===== src/rtl/array_28_ctrl.sv =====
// Request/response front end for a 1024x64 single-port SRAM (array_28_ext).
// Zero-fills the array after reset, then serves reads through a 2-entry credit-managed response FIFO.
module array_28_ctrl #(
  parameter bit INIT_EN = 1'b1
) (
  input  logic        clock,
  input  logic        reset_n,
  input  logic        req_valid,
  output logic        req_ready,
  input  logic        req_write,
  input  logic [9:0]  req_addr,
  input  logic [63:0] req_wdata,
  output logic        resp_valid,
  input  logic        resp_ready,
  output logic [63:0] resp_rdata,
  output logic        init_done,
  output logic [9:0]  RW0_addr,
  output logic        RW0_en,
  output logic        RW0_wmode,
  output logic [63:0] RW0_wdata,
  input  logic [63:0] RW0_rdata
);

  typedef enum logic [1:0] {BOOT, INIT, RUN} state_t;

  state_t      state_q, state_d;
  logic [9:0]  init_cnt;
  logic        inflight;
  logic [1:0]  occ;
  logic        wr_ptr, rd_ptr;
  logic [63:0] fifo_q [2];

  logic        run, req_acc, rd_acc, deq;
  logic [2:0]  credit;

  assign run        = (state_q == RUN);
  assign init_done  = run;
  assign resp_valid = (occ != 2'd0);
  assign resp_rdata = fifo_q[rd_ptr];
  assign deq        = resp_valid && resp_ready;

  // Slots committed after this edge: queued + in flight - leaving now.
  assign credit    = {1'b0, occ} + {2'b00, inflight} - {2'b00, deq};
  assign req_ready = run && (credit < 3'd2);
  assign req_acc   = req_valid && req_ready;
  assign rd_acc    = req_acc && !req_write;

  always_comb begin
    state_d = state_q;
    unique case (state_q)
      BOOT:    state_d = INIT_EN ? INIT : RUN;
      INIT:    if (init_cnt == 10'h3FF) state_d = RUN;
      RUN:     state_d = RUN;
      default: state_d = BOOT;
    endcase
  end

  always_comb begin
    RW0_en    = 1'b0;
    RW0_wmode = 1'b0;
    RW0_addr  = 10'd0;
    RW0_wdata = 64'd0;
    if (state_q == INIT) begin
      RW0_en    = 1'b1;
      RW0_wmode = 1'b1;
      RW0_addr  = init_cnt;
    end else if (run) begin
      RW0_en    = req_acc;
      RW0_wmode = req_write;
      RW0_addr  = req_addr;
      RW0_wdata = req_wdata;
    end
  end

  always_ff @(posedge clock or negedge reset_n) begin
    if (!reset_n) begin
      state_q  <= BOOT;
      init_cnt <= 10'd0;
      inflight <= 1'b0;
      occ      <= 2'd0;
      wr_ptr   <= 1'b0;
      rd_ptr   <= 1'b0;
    end else begin
      state_q <= state_d;
      if (state_q == INIT) init_cnt <= init_cnt + 10'd1;
      inflight <= rd_acc;
      if (inflight) wr_ptr <= ~wr_ptr;
      if (deq)      rd_ptr <= ~rd_ptr;
      occ <= occ + {1'b0, inflight} - {1'b0, deq};
    end
  end

  // SRAM data is only meaningful the cycle after a read enable, so capture is gated by inflight.
  always_ff @(posedge clock) begin
    if (inflight) fifo_q[wr_ptr] <= RW0_rdata;
  end

endmodule


===== config.mk =====
export PLATFORM = ihp-sg13g2
export DESIGN_NAME = array_28_ctrl
export DESIGN_NICKNAME = d
export VERILOG_FILES = /design/src/rtl/array_28_ctrl.sv
export SDC_FILE = /design/constraint.sdc
export NUM_CORES = 1
export LEC_CHECK = 0
export CORE_UTILIZATION = 60
export DETAILED_ROUTE_END_ITERATION = 7
export DONT_BUFFER_PORTS = 1
export PLACE_DENSITY = 0.87
export SETUP_SLACK_MARGIN = 0.1
export SYNTH_ARGS = -nofsm -noshare
export SYNTH_HDL_FRONTEND = slang
export SYNTH_SLANG_ARGS = --single-unit
export TNS_END_PERCENT = 10

===== constraint.sdc =====
create_clock -name clock -period 1 [get_ports clock]
set_input_delay 0.1 -clock clock [delete_from_list [all_inputs] [get_ports clock]]
set_output_delay 0.1 -clock clock [all_outputs]
set_load 0.01 [all_outputs]

==> After elaboration in Yosys (flattened, before gate mapping) <==
Memory sizes are Yosys's and may differ from the RTL's.
Index checks and enable logic that the tools add are counted.
{ "totals": {"reg_bits": 17, "ram_bits": 128, "inputBits": 143, "word_cells": 38, "mem_count": 1} }
{ "op_classes": {"n_addsub": 5, "magnitude_cmp": 1, "eq_ne": 4, "muxes": 12, "bitwise": 2, "reduce_logical": 7} }
{ "memory_table": {"columns": ["name", "words", "word_bits", "read_ports", "rd_ports_with_merged_regs", "write_ports", "line", "source"], "rows": [
  ["fifo_q", 2, 64, 1, 0, 1, "31", "logic [63:0] fifo_q [2];"]
]} }
{ "ops": {"columns": ["operator", "count"], "rows": [
  ["64-bit two-way mux", 2],
  ["10-bit two-way mux", 2],
  ["10-bit by 1-bit adder with 10-bit output, second input constant", 1],
  ["10-bit equality test, second input constant", 1],
  ["1-bit two-way mux", 6],
  ["2-bit one-hot mux with 3 select lines", 1],
  ["1-bit logical AND", 4],
  ["2-bit by 1-bit adder with 3-bit output", 1],
  ["3-bit by 2-bit less-than comparator with 1-bit output, second input constant", 1],
  ["3-bit by 1-bit subtractor with 3-bit output", 1],
  ["2-bit by 1-bit adder with 2-bit output", 1],
  ["2-bit by 1-bit equality test with 1-bit output, second input constant", 1],
  ["2-bit equality test, second input constant", 1],
  ["2-bit logical NOT", 1],
  ["2-bit two-way mux", 1],
  ["2-bit != test, second input constant", 1],
  ["1-bit inverter", 2],
  ["2-bit nonzero test", 1],
  ["2-bit by 1-bit subtractor with 2-bit output", 1],
  ["1-bit logical NOT", 1]
]} }

==> Logic depth before layout (Yosys ltp) <==
Gate-level depths: netlist (run 1).
{ "depth": {"word_depth": 8, "ltp_mapped": 6, "ltp_nobuf": 4} }

==> Worst setup path before layout (run 1) <==
No wires, ideal clock.
{ "synth_path": {"kind": "reg-to-reg", "start": "reg inflight", "end": "mem fifo_q[0][0]", "setup_ps": 122, "arrival_time_ps": 766, "setup_slack_ps": 113, "stages_incl_launch_ff": 6, "n_path_buf": 3, "cell_sequence": "dfrbpq_1 -> buf_4 -> nor2b_1 -> buf_4 -> buf_4 -> mux2_1"} }
{ "synth_via": {"elab_chain_len": 2} }
{ "synth_lines": {"columns": ["item", "line", "source"], "rows": [
  ["start, declared", "28", "logic inflight;"],
  ["start signal, assigned", "86", "inflight <= rd_acc;"],
  ["1-bit two-way mux", "95", "if (inflight) fifo_q[wr_ptr] <= RW0_rdata;"],
  ["1-bit two-way mux (implied by the code)", "95", null],
  ["end, declared", "31", null]
]} }
Every way passes these cells.

==> Final worst setup path (run 1) <==
{ "layout_path": {"start": "reg state_q[1]", "end": "out RW0_en"} }
{ "layout_via": {"elab_chain_len": 5, "elab_cells_between_ends": 6} }
{ "layout_lines": {"columns": ["item", "line", "source"], "rows": [
  ["start, declared", "26", "state_t state_q, state_d;"],
  ["start signal, assigned", "84", "state_q <= state_d;"],
  ["2-bit equality test", "36", "assign run = (state_q == RUN);"],
  ["1-bit logical AND", "44", "assign req_ready = run && (credit < 3'd2);"],
  ["1-bit logical AND", "45", "assign req_acc = req_valid && req_ready;"],
  ["1-bit two-way mux", "67", "end else if (run) begin"],
  ["1-bit two-way mux *", "63", "if (state_q == INIT) begin"],
  ["end, declared", "18", "output logic RW0_en,"]
]} }
Mark *: on every way between the ends. The rest lies on a longest branch, timed or not.

==> flow_summary.toml, run 1 <==
[finish]
antenna-diode-count = 0
layoutNonFillerInstCount = 812
nets = 942
syn_to_final_growth_pct = 39.9
final_core_util_pct = 86.1
post_route_cells_drive_above_1_share_pct = 27.1
fillers = 499

[cts]
htree_num_levels = 5
clkSlewWorstSetupHoldPaths_ns = 0.03
cts-root-to-sink-buffers = 3
cts-hold-fix-buffers = 67
tritoncts = "done"
clock-root-buffer = "sg13g2_buf_8"
clock_latency_at_the_later_pin_of_the_worst_skew_pair_ns = 0.36
cts-buffers-inserted = 49
cts_num_sinks = 145

[placement]
preCtsSetupSlack_ns = -0.00944
buffer_ports.inserted = 0
place_hpwl_mm = 20.0
placed_cells_incl_taps = 661
finalWeightedCongestion = 0.682

[timing]
slew_headroom_pct = 88.3
fmax_ghz = 0.798
fanout_violations = 1
final_cycle_utilization_of_the_critical_path_pct = 125
timing.final.crit_period_ns = 1.25
finalSetupViolations = 146
maxSlewViolCount = 0
timing.final.hold_violations = 0
unrepaired_setup_endpoints_after_global_routing = "true"
worst_slack_ns = -0.253
fin_worst_hold_slack_ns = 0.0115
max_slew.worst_pin.slew_ns = 0.293
skew_ns = 0.00561

[grt]
grt-ovfl-total = 0
grt_start_max_net_pins = 18
grt_pass1_vias = 5121
wire_length_of_the_first_global_routing_pass_mm = 43.4
grt_use_total_pct = 12.6
antenna_found_initial = 0

[floorplan]
core-area_mm2 = 0.0199
placementRows = 37
initial_core_util_pct = 61.6
die-width_um = 178
n_tap_cell = 0
die-area_mm2 = 0.0316
height_of_the_die_um = 178
ioPinCount = 286

[power_and_ir_drop]
pwr-share-seq_pct = 52.0
power.share.switching_pct = 15.6
ir_worst_vdd_mv = 6.48
power-per-cell-area_mw_per_mm2 = 890
p_int_uw = 12900
power.net_switching_uw = 2380
pwr-share-comb_pct = 2.4
clkPwrFrac_pct = 45.6
static-leakage-power_uw = 0.378

[drt]
detail_route.wl_per_cell_um = 41.6
drt_wl_total_mm = 33.8
vias_per_cell = 6.45
drt_first_pass_iters = 4
drt_first_iter_violations = 439
final_antenna_net_count = 0
vias_post_dr = 5239
number_of_remaining_drc_errors = 0

[critical_path]
path_cells = "inv_4 > nor2_2 > buf_8 > buf_8 > nand2_2 > o21ai_1"
crit_required_ns = 0.90
cpPeakStageDelay_ns = 0.20
crit_path_top_delay_cell = "sg13g2_dfrbpq_2"
arrival_ns = 1.15
critical_path_peak_fanout = 3
critical_path.endpoint_type = "output pin"
worst_path_most_repeated_cell = "sg13g2_buf_8"
setup.worst_path.start_class = "flip-flop"
critical_path_class = "reg2out"

[worst_hold_path]
hold_path.class = "in2reg"

[yosys]
synthCells = 506
synth-seq-area-share_pct = 58.1
ys_warn_count = 1
ys_seq_elements = 145
syn_area_per_cell_um2 = 24.2
post_synth_num_cell_types = 27
synthesis.area_mm2 = 0.0122
ys.flop_type = "sg13g2_dfrbpq_1"

[flow_run]
timing.max_cap.violations = 0

[run_status]
failed_checks = "fanout limit, setup timing"
status = "finished with violations"
## cell type report
| cell class | count | area, µm² | share of cell area, % |
|---|---|---|---|
| clock inverter | 15 | 81.6 | 0.477 |
| multi-input combinational | 317 | 4920 | 28.8 |
| inverter | 10 | 76.2 | 0.445 |
| tie | 128 | 929 | 5.43 |
| sequential | 145 | 7110 | 41.6 |
| timing repair buffer | 148 | 2490 | 14.5 |
| clock buffer | 49 | 1500 | 8.79 |
## final timing paths
kind / start / to / slack (ns) / cells after the start
setup / recovery: state_q[1]$_DFFE_PN0P_ / RW0_en / -0.25 / 6
hold / removal: req_valid / inflight$_DFF_PN0_ / 0.01 / 4
setup reg to reg: init_cnt[5]$_DFFE_PN0P_ / init_cnt[9]$_DFFE_PN0P_ / -0.13 / 4
hold reg to reg: fifo_q[0][37]$_DFFE_PP_ / fifo_q[0][37]$_DFFE_PP_ / 0.31 / 1
max in group asynchronous: reset_n / init_cnt[2]$_DFFE_PN0P_ / 0.18 / 3
min in group asynchronous: reset_n / rd_ptr$_DFFE_PN0P_ / 0.30 / 1
## sequential cells by signal, summed over array words and instances, names as in the netlist
register / flops
state_q: 2
inflight: 1
wr_ptr: 1
init_cnt: 10
occ: 2
rd_ptr: 1
fifo_q: 128
## worst max-delay path: cells and delay by family (launching register included)
kind                   cells  cell delay, ns
buffers and inverters      3            0.22
and+or+nand+nor            2            0.18
AOI/OAI and AO/OA          1            0.19
DFF                        1            0.20
## layer usage
metal   part of all wire, %  up-vias  global-route usage [%]  wire length, µm
Metal5                0.033        -                       0               11
Metal4                  5.5        2                   0.215             1860
Metal3                   38      243                    17.5            12800
Metal2                   57     2646                    34.7            19100
Metal1                    -     2348                       -                -
## repair_timing
| action | CTS | global route |
|---|---|---|
| setup buffers | 8 | 10 |
| endpoints found under the setup margin | 225 | 182 |
| resized for setup | 141 | 46 |
| pin swaps | 72 | 16 |
| endpoints found under the hold margin | 149 | 1 |
## cells by family (layout without fill, tap and decap cells)
logic type             Yosys count  count (layout)  synth area share, %
AND/OR/NAND/NOR                 97              97                 7.15
XOR/XNOR                        13              13                 1.54
other                            1             128               0.0593
flip-flops                     145             145                 58.1
multiplexers                   193             193                 28.6
buffers and inverters           43             222                 3.35
AO/OA/AOI/OAI                   14              14                 1.23
## metrics by stage
stage | area, µm² | setup TNS [ns] | power [µW]
6_report | 17100 | -20.85 | 15200
4_1_cts | 16800 | -18.06 | 15100
3_5_place_dp | 13500 | -0.00944 | 8100
2_1_floorplan | 13200 | 0 | 8070
3_3_place_gp | 13500 | 0 | 8090
5_1_grt | 17100 | -28.54 | 15600
## cell usage after synthesis (2+ instances only)
library cell	count	area share, %
sg13g2_nand2_1	10	0.59
sg13g2_nand4_1	2	0.18
sg13g2_nand3_1	4	0.30
sg13g2_and2_1	65	4.8
sg13g2_inv_1	10	0.44
sg13g2_nor2_1	5	0.30
sg13g2_a21o_1	2	0.21
sg13g2_buf_4	10	1.2
sg13g2_a22oi_1	9	0.80
sg13g2_xnor2_1	9	1.1
sg13g2_o21ai_1	2	0.15
sg13g2_dfrbpq_1	145	58
sg13g2_xor2_1	4	0.47
sg13g2_mux2_1	193	29
sg13g2_buf_2	15	1.1
sg13g2_buf_1	7	0.42
sg13g2_nor2b_1	4	0.30
## layout by cell type, fill, tap and decap left out, types with 6 or more instances in the layout
cell and count:
sg13g2_tiehi 128, sg13g2_inv_1 15, sg13g2_inv_2 9, sg13g2_buf_4 6, sg13g2_mux2_2 22, sg13g2_a22oi_1 9
sg13g2_dfrbpq_1 140, sg13g2_and2_2 64, sg13g2_buf_16 23, sg13g2_buf_2 12, sg13g2_dlygate4sd3_1 67, sg13g2_buf_8 62
sg13g2_mux2_1 171, sg13g2_buf_1 27, sg13g2_nand2_1 8, sg13g2_xnor2_1 9
## power groups by stage
stage | sequential [µW] | clock [µW] | combinational (µW)
after floorplan | 7960 | 0 | 110
after CTS | 7930 | 6860 | 320
after detailed placement | 7980 | 0 | 117
after global placement | 7970 | 0 | 114
final | 7930 | 6950 | 361
after global routing | 7940 | 7240 | 386
Power figures use the tool's default switching activity.
==> run 2: changes to the inputs <==
RECOVER_POWER = 25   (was unset)
==> run 2 against run 1 <==
The flow still finishes with violations (fanout limit, setup timing). Sequential power about the same. Routed wire length decreased by 0.26%. Hold slack about the same. Sequential share of layout area about the same. Global-route usage unchanged.
==> flow_summary.toml, run 2 (synthesis results as in run 1) <==
[run_status]
status = "finished with violations"
failed_checks = "fanout limit, setup timing"

[timing]
worst_slack_ns = -0.252
maxSlewViolCount = 0
skew_ns = 0.00529
max_slew.worst_pin.slew_ns = 0.287
final_cycle_utilization_of_the_critical_path_pct = 125
fmax_ghz = 0.799
totalNegativeSetupSlack_ns = -20.58
timing.final.crit_period_ns = 1.25
finalSetupViolations = 146
slew_headroom_pct = 88.5
timing.final.hold_violations = 0
fanout_violations = 1
unrepaired_setup_endpoints_after_global_routing = "true"

[critical_path]
arrival_ns = 1.15
setup.worst_path.start_class = "flip-flop"
path_cells = "inv_4 > nor2_2 > buf_8 > buf_8 > nand2_2 > o21ai_1"
critical_path_peak_fanout = 3
regToRegSetupSlack_ns = -0.09
crit_required_ns = 0.90
path_delay_family = "buffers and inverters"
critical_path.endpoint_type = "output pin"
critical_path_class = "reg2out"
crit-reg2reg-launch = "state_q[1]$_DFFE_PN0P_"
worst_path_most_repeated_cell = "sg13g2_buf_8"
critical_path_buf_inv_count = 3
cpPeakStageDelay_ns = 0.20
worstRegToRegCells = 5
worst_r2r_endpoint = "init_cnt[9]$_DFFE_PN0P_"
crit_path_top_delay_cell = "sg13g2_dfrbpq_2"

[drt]
detail_route.wl_per_cell_um = 41.5
drt_wl_total_mm = 33.7
drt_first_iter_violations = 382
vias_per_cell = 6.34
final_antenna_net_count = 0
number_of_remaining_drc_errors = 0
drt_first_pass_iters = 4
vias_post_dr = 5151

[worst_hold_path]
min_delay_worst_endpoint = "inflight$_DFF_PN0_"
timing.hold.worst_path_depth = 4
hold_start = "req_valid"
hold_path.class = "in2reg"

[cts]
clkSlewWorstSetupHoldPaths_ns = 0.03
clock_latency_at_the_later_pin_of_the_worst_skew_pair_ns = 0.36
cts-hold-fix-buffers = 67
cts-root-to-sink-buffers = 3
htree_num_levels = 5
cts_num_sinks = 145
cts-buffers-inserted = 49
clock-root-buffer = "sg13g2_buf_8"
tritoncts = "done"

[grt]
grt_pass1_vias = 5121
wire_length_of_the_first_global_routing_pass_mm = 43.4
grt_start_max_net_pins = 18
antenna_found_initial = 0
grt_use_total_pct = 12.6
grt-ovfl-total = 0

[floorplan]
n_tap_cell = 0
placementRows = 37
die-area_mm2 = 0.0316
initial_core_util_pct = 61.6
core-area_mm2 = 0.0199
height_of_the_die_um = 178
die-width_um = 178
ioPinCount = 286

[finish]
nets = 942
largest_register_ffs = 128
largest_register_by_flop_count = "fifo_q"
most-common-layout-cells = "sg13g2_mux2_1, sg13g2_dfrbpq_1, sg13g2_tiehi"
fillers = 501
syn_to_final_growth_pct = 39.8
post_route_cells_drive_above_1_share_pct = 26.7
largestRegisters = "fifo_q x128, init_cnt x10"
antenna-diode-count = 0
layout.cells.most_common = "sg13g2_mux2_1"

[power_and_ir_drop]
ir_worst_vdd_mv = 6.48
power-per-cell-area_mw_per_mm2 = 890
static-leakage-power_uw = 0.377

[placement]
preCtsSetupSlack_ns = -0.00944
buffer_ports.inserted = 0
finalWeightedCongestion = 0.682
place_hpwl_mm = 20.0

[flow_run]
timing.max_cap.violations = 0
==> run 2: cell count changes in the layout (fill, tap and decap cells not counted) <==
cell             change
sg13g2_dfrbpq_1      +1
sg13g2_dfrbpq_2      -1
sg13g2_nor2b_1       +1
sg13g2_nor2b_2       -1
sg13g2_or2_1         +1
sg13g2_or2_2         -1
==> run 2: what timing repair did <==
item                       4_1_cts  5_1_grt
setup endpoints to repair      225      182
pin swaps                       72       16
setup buffers                    8       10
hold endpoints to repair       149        1
resized for setup              141       46
cloned                           0        0
==> run 2: through the flow <==
step / cells / power, µW / util [%] / hold WS [ns] / cell area [µm²]
after global placement: 661 / 8090 / 67.8 / 0.175 / 13500
after CTS: 800 / 15100 / 84.4 / -0.113 / 16800
after global routing: 812 / 15600 / 86.1 / -0.00646 / 17100
after floorplan: 633 / 8070 / - / 0.159 / 13200
after detailed placement: 661 / 8100 / 67.8 / 0.171 / 13500
final: 812 / 15200 / 86.1 / 0.0111 / 17100
==> run 2: layer usage <==
layer | wire length, µm | global-route usage [%]
Metal2 | 18700 | 34.7
Metal3 | 12800 | 17.5
Metal4 | 2270 | 0.215
Metal5 | 0 | 0
==> run 2: worst register-to-register path: cells and delay by family, from the launching register on <==
kind | cells | stage delay, ns
xor+xnor | 1 | 0.12
buf+inv | 1 | 0.10
flops | 1 | 0.19
simple gates | 3 | 0.55
==> run 2: layout make-up <==
type                       instances  area [µm²]  share of cell area, %
inverter                          10        76.2                  0.445
sequential                       145        7110                   41.6
timing repair buffer             148        2490                   14.5
tie                              128         929                   5.43
clock buffer                      49        1500                   8.79
clock inverter                    15        81.6                  0.477
multi-input combinational        317        4920                   28.7
==> run 2: worst max-delay path by stage <==
stage	slack (ns)	cells past startpoint	endpoint	startpoint
3_5_place_dp	-0.009	4	init_cnt[9]$_DFFE_PN0P_	init_cnt[5]$_DFFE_PN0P_
2_1_floorplan	0.11	5	fifo_q[0][0]$_DFFE_PP_	inflight$_DFF_PN0_
3_3_place_gp	0.06	4	fifo_q[1][19]$_DFFE_PP_	wr_ptr$_DFFE_PN0P_
4_1_cts	-0.20	6	RW0_en	state_q[1]$_DFFE_PN0P_
6_report	-0.25	6	RW0_en	state_q[1]$_DFFE_PN0P_
5_1_grt	-0.31	6	RW0_en	state_q[1]$_DFFE_PN0P_
==> run 2: power by group <==
group | internal [µW] | switching [µW]
Sequential | 7880 | 52.8
Clock | 4780 | 2150
Combinational | 199 | 162
==> run 3: changes to the inputs <==
SETUP_SLACK_MARGIN = unset   (was 0.1)
==> run 3 against run 2 <==
The flow still finishes with violations (fanout limit, setup timing). Combinational power shrank 1%. First-iteration DRC count grew 19%. Clock-buffer cell count is the same. Total power shrank 0.29%. Final cell count shrank 0.86%. Core utilization shrank 1.6 points. Worst setup slack lost 0.061 ns. Routed wire length shrank 3.2%. Non-clock buffer count shrank 7. Sequential power is essentially flat. Clock power is essentially flat. Final area shrank 1.8%.
==> flow_summary.toml, run 3 (synthesis results as in run 1) <==
[finish]
antenna-diode-count = 0
finalInstanceArea_mm2 = 0.0168
largest_register_ffs = 128
largestRegisters = "fifo_q x128, init_cnt x10"
largest_register_by_flop_count = "fifo_q"
most-common-layout-cells = "sg13g2_mux2_1, sg13g2_dfrbpq_1, sg13g2_tiehi"
post_route_cells_drive_above_1_share_pct = 25.3
fillers = 523
layout.area.seq_mm2 = 0.00711
syn_to_final_growth_pct = 37.3
nets = 935
layout.cells.most_common = "sg13g2_mux2_1"
multi_input_area_mm2 = 0.00490

[grt]
gr-usage-metal2_pct = 34.1
antenna_found_initial = 0
grt_start_max_net_pins = 18
grt_use_total_pct = 12.6
grt_pass1_vias = 5161
grt-ovfl-total = 0
wire_length_of_the_first_global_routing_pass_mm = 43.4
gr_util_metal3_pct = 17.7
layer_carrying_the_most_global_route_usage = "Metal2"
grt_use_metal4_pct = 0.429

[cts]
clock_latency_at_the_later_pin_of_the_worst_skew_pair_ns = 0.36
cts_num_sinks = 145
tritoncts = "done"
clkSlewWorstSetupHoldPaths_ns = 0.03
cts-hold-fix-buffers = 67
cts-buffers-inserted = 49
clock-root-buffer = "sg13g2_buf_8"
cts-root-to-sink-buffers = 3
htree_num_levels = 5

[critical_path]
critical_path_class = "reg2out"
critical_path.endpoint_type = "output pin"
crit_required_ns = 0.90
setup.worst_path.start_class = "flip-flop"
critical_path_peak_fanout = 4
arrival_ns = 1.21

[floorplan]
height_of_the_die_um = 178
ioPinCount = 286
die-area_mm2 = 0.0316
n_tap_cell = 0
die-width_um = 178
placementRows = 37
initial_core_util_pct = 61.6
core-area_mm2 = 0.0199

[timing]
skew_ns = 0.00590
worst_slack_ns = -0.313
max_slew.worst_pin.slew_ns = 0.276
timing.final.hold_violations = 0
finalSetupViolations = 199
maxSlewViolCount = 0
timing.final.crit_period_ns = 1.31
slew_headroom_pct = 89.0
final_cycle_utilization_of_the_critical_path_pct = 131
fmax_ghz = 0.762
unrepaired_setup_endpoints_after_global_routing = "true"
fanout_violations = 1
fin_worst_hold_slack_ns = 0.000898

[run_status]
status = "finished with violations"
failed_checks = "fanout limit, setup timing"

[drt]
vias_post_dr = 5051
number_of_remaining_drc_errors = 0
final_antenna_net_count = 0
drt_wl_total_mm = 32.6
drt_first_pass_iters = 4
drt_first_iter_violations = 453
detail_route.wl_per_cell_um = 40.5
vias_per_cell = 6.27

[power_and_ir_drop]
clkPwrFrac_pct = 45.4
static-leakage-power_uw = 0.386
power.net_switching_uw = 2320
pwr-share-comb_pct = 2.3
pwr-share-seq_pct = 52.2
ir_worst_vdd_mv = 11.2
p_int_uw = 12900
power.share.switching_pct = 15.3
power-per-cell-area_mw_per_mm2 = 904

[placement]
buffer_ports.inserted = 0
detailed_place.area_mm2 = 0.0135
place_hpwl_mm = 20.0
finalWeightedCongestion = 0.682

[flow_run]
timing.max_cap.violations = 0

[worst_hold_path]
hold_path.class = "in2reg"
[run 3: changes by cell type in the layout (fill, tap and decap cells not counted), sizes merged]
cell,previous run,this run
buf,130,123
[run 3: worst paths after layout]
check / depth (start not counted) / slack, ns / end / from
setup / recovery: 5 / -0.31 / RW0_en / state_q[0]$_DFFE_PN0P_
hold / removal: 4 / 0.0009 / inflight$_DFF_PN0_ / req_valid
setup reg to reg: 5 / -0.15 / fifo_q[0][44]$_DFFE_PP_ / inflight$_DFF_PN0_
hold reg to reg: 1 / 0.30 / init_cnt[5]$_DFFE_PN0P_ / init_cnt[5]$_DFFE_PN0P_
max in group asynchronous: 3 / 0.07 / init_cnt[3]$_DFFE_PN0P_ / reset_n
min in group asynchronous: 1 / 0.31 / rd_ptr$_DFFE_PN0P_ / reset_n
[run 3: metal layers]
layer   share of wire (%)  vias to the layer above  wire [µm]
Metal1                  -                     2325          -
Metal2                 55                     2509      18000
Metal3                 38                      215      12500
Metal4                6.4                        2       2100
Metal5               0.10                        -         34
[run 3: cell type report]
| cell class | instances | area share [%] |
|---|---|---|
| repair buffers | 141 | 13.0 |
| tie cells | 128 | 5.53 |
| clock buffers | 49 | 8.96 |
| multi-input cells | 317 | 29.2 |
| inverters | 10 | 0.454 |
| clock inverters | 15 | 0.486 |
| flip-flops and latches | 145 | 42.3 |
[run 3: what timing repair did]
| action | 4_1_cts | 5_1_grt |
|---|---|---|
| setup endpoints to repair | 143 | 162 |
| endpoints found under the hold margin | 149 | 1 |
| pin swaps | 69 | 20 |
| setup buffers | 8 | 3 |
| gates resized for setup | 125 | 26 |
[run 3: through the flow]
step | total power [µW] | TNS, ns | setup slack, ns | cells | util, %
final | 15200 | -28.29 | -0.313 | 805 | 84.5
after global routing | 15500 | -40.43 | -0.368 | 805 | 84.5
after CTS | 15100 | -18.03 | -0.205 | 800 | 83.9
after detailed placement | 8100 | -0.00944 | -0.00944 | 661 | 67.8
after global placement | 8090 | 0 | 0.0562 | 661 | 67.8
after floorplan | 8070 | 0 | 0.113 | 633 | -
[run 3: critical path: stages, from the launching register on]
cell             delay [ns]
sg13g2_dfrbpq_2        0.23
sg13g2_nor2_2          0.18
sg13g2_buf_8           0.13
sg13g2_buf_8           0.07
sg13g2_nand2_2         0.06
sg13g2_o21ai_1         0.18
[run 3: power groups by stage]
| stage | Clock, µW | Combinational (µW) | Sequential [µW] |
|---|---|---|---|
| 3_5_place_dp | 0 | 117 | 7980 |
| 6_report | 6900 | 356 | 7930 |
| 5_1_grt | 7210 | 380 | 7940 |
| 2_1_floorplan | 0 | 110 | 7960 |
| 3_3_place_gp | 0 | 114 | 7970 |
| 4_1_cts | 6860 | 320 | 7930 |
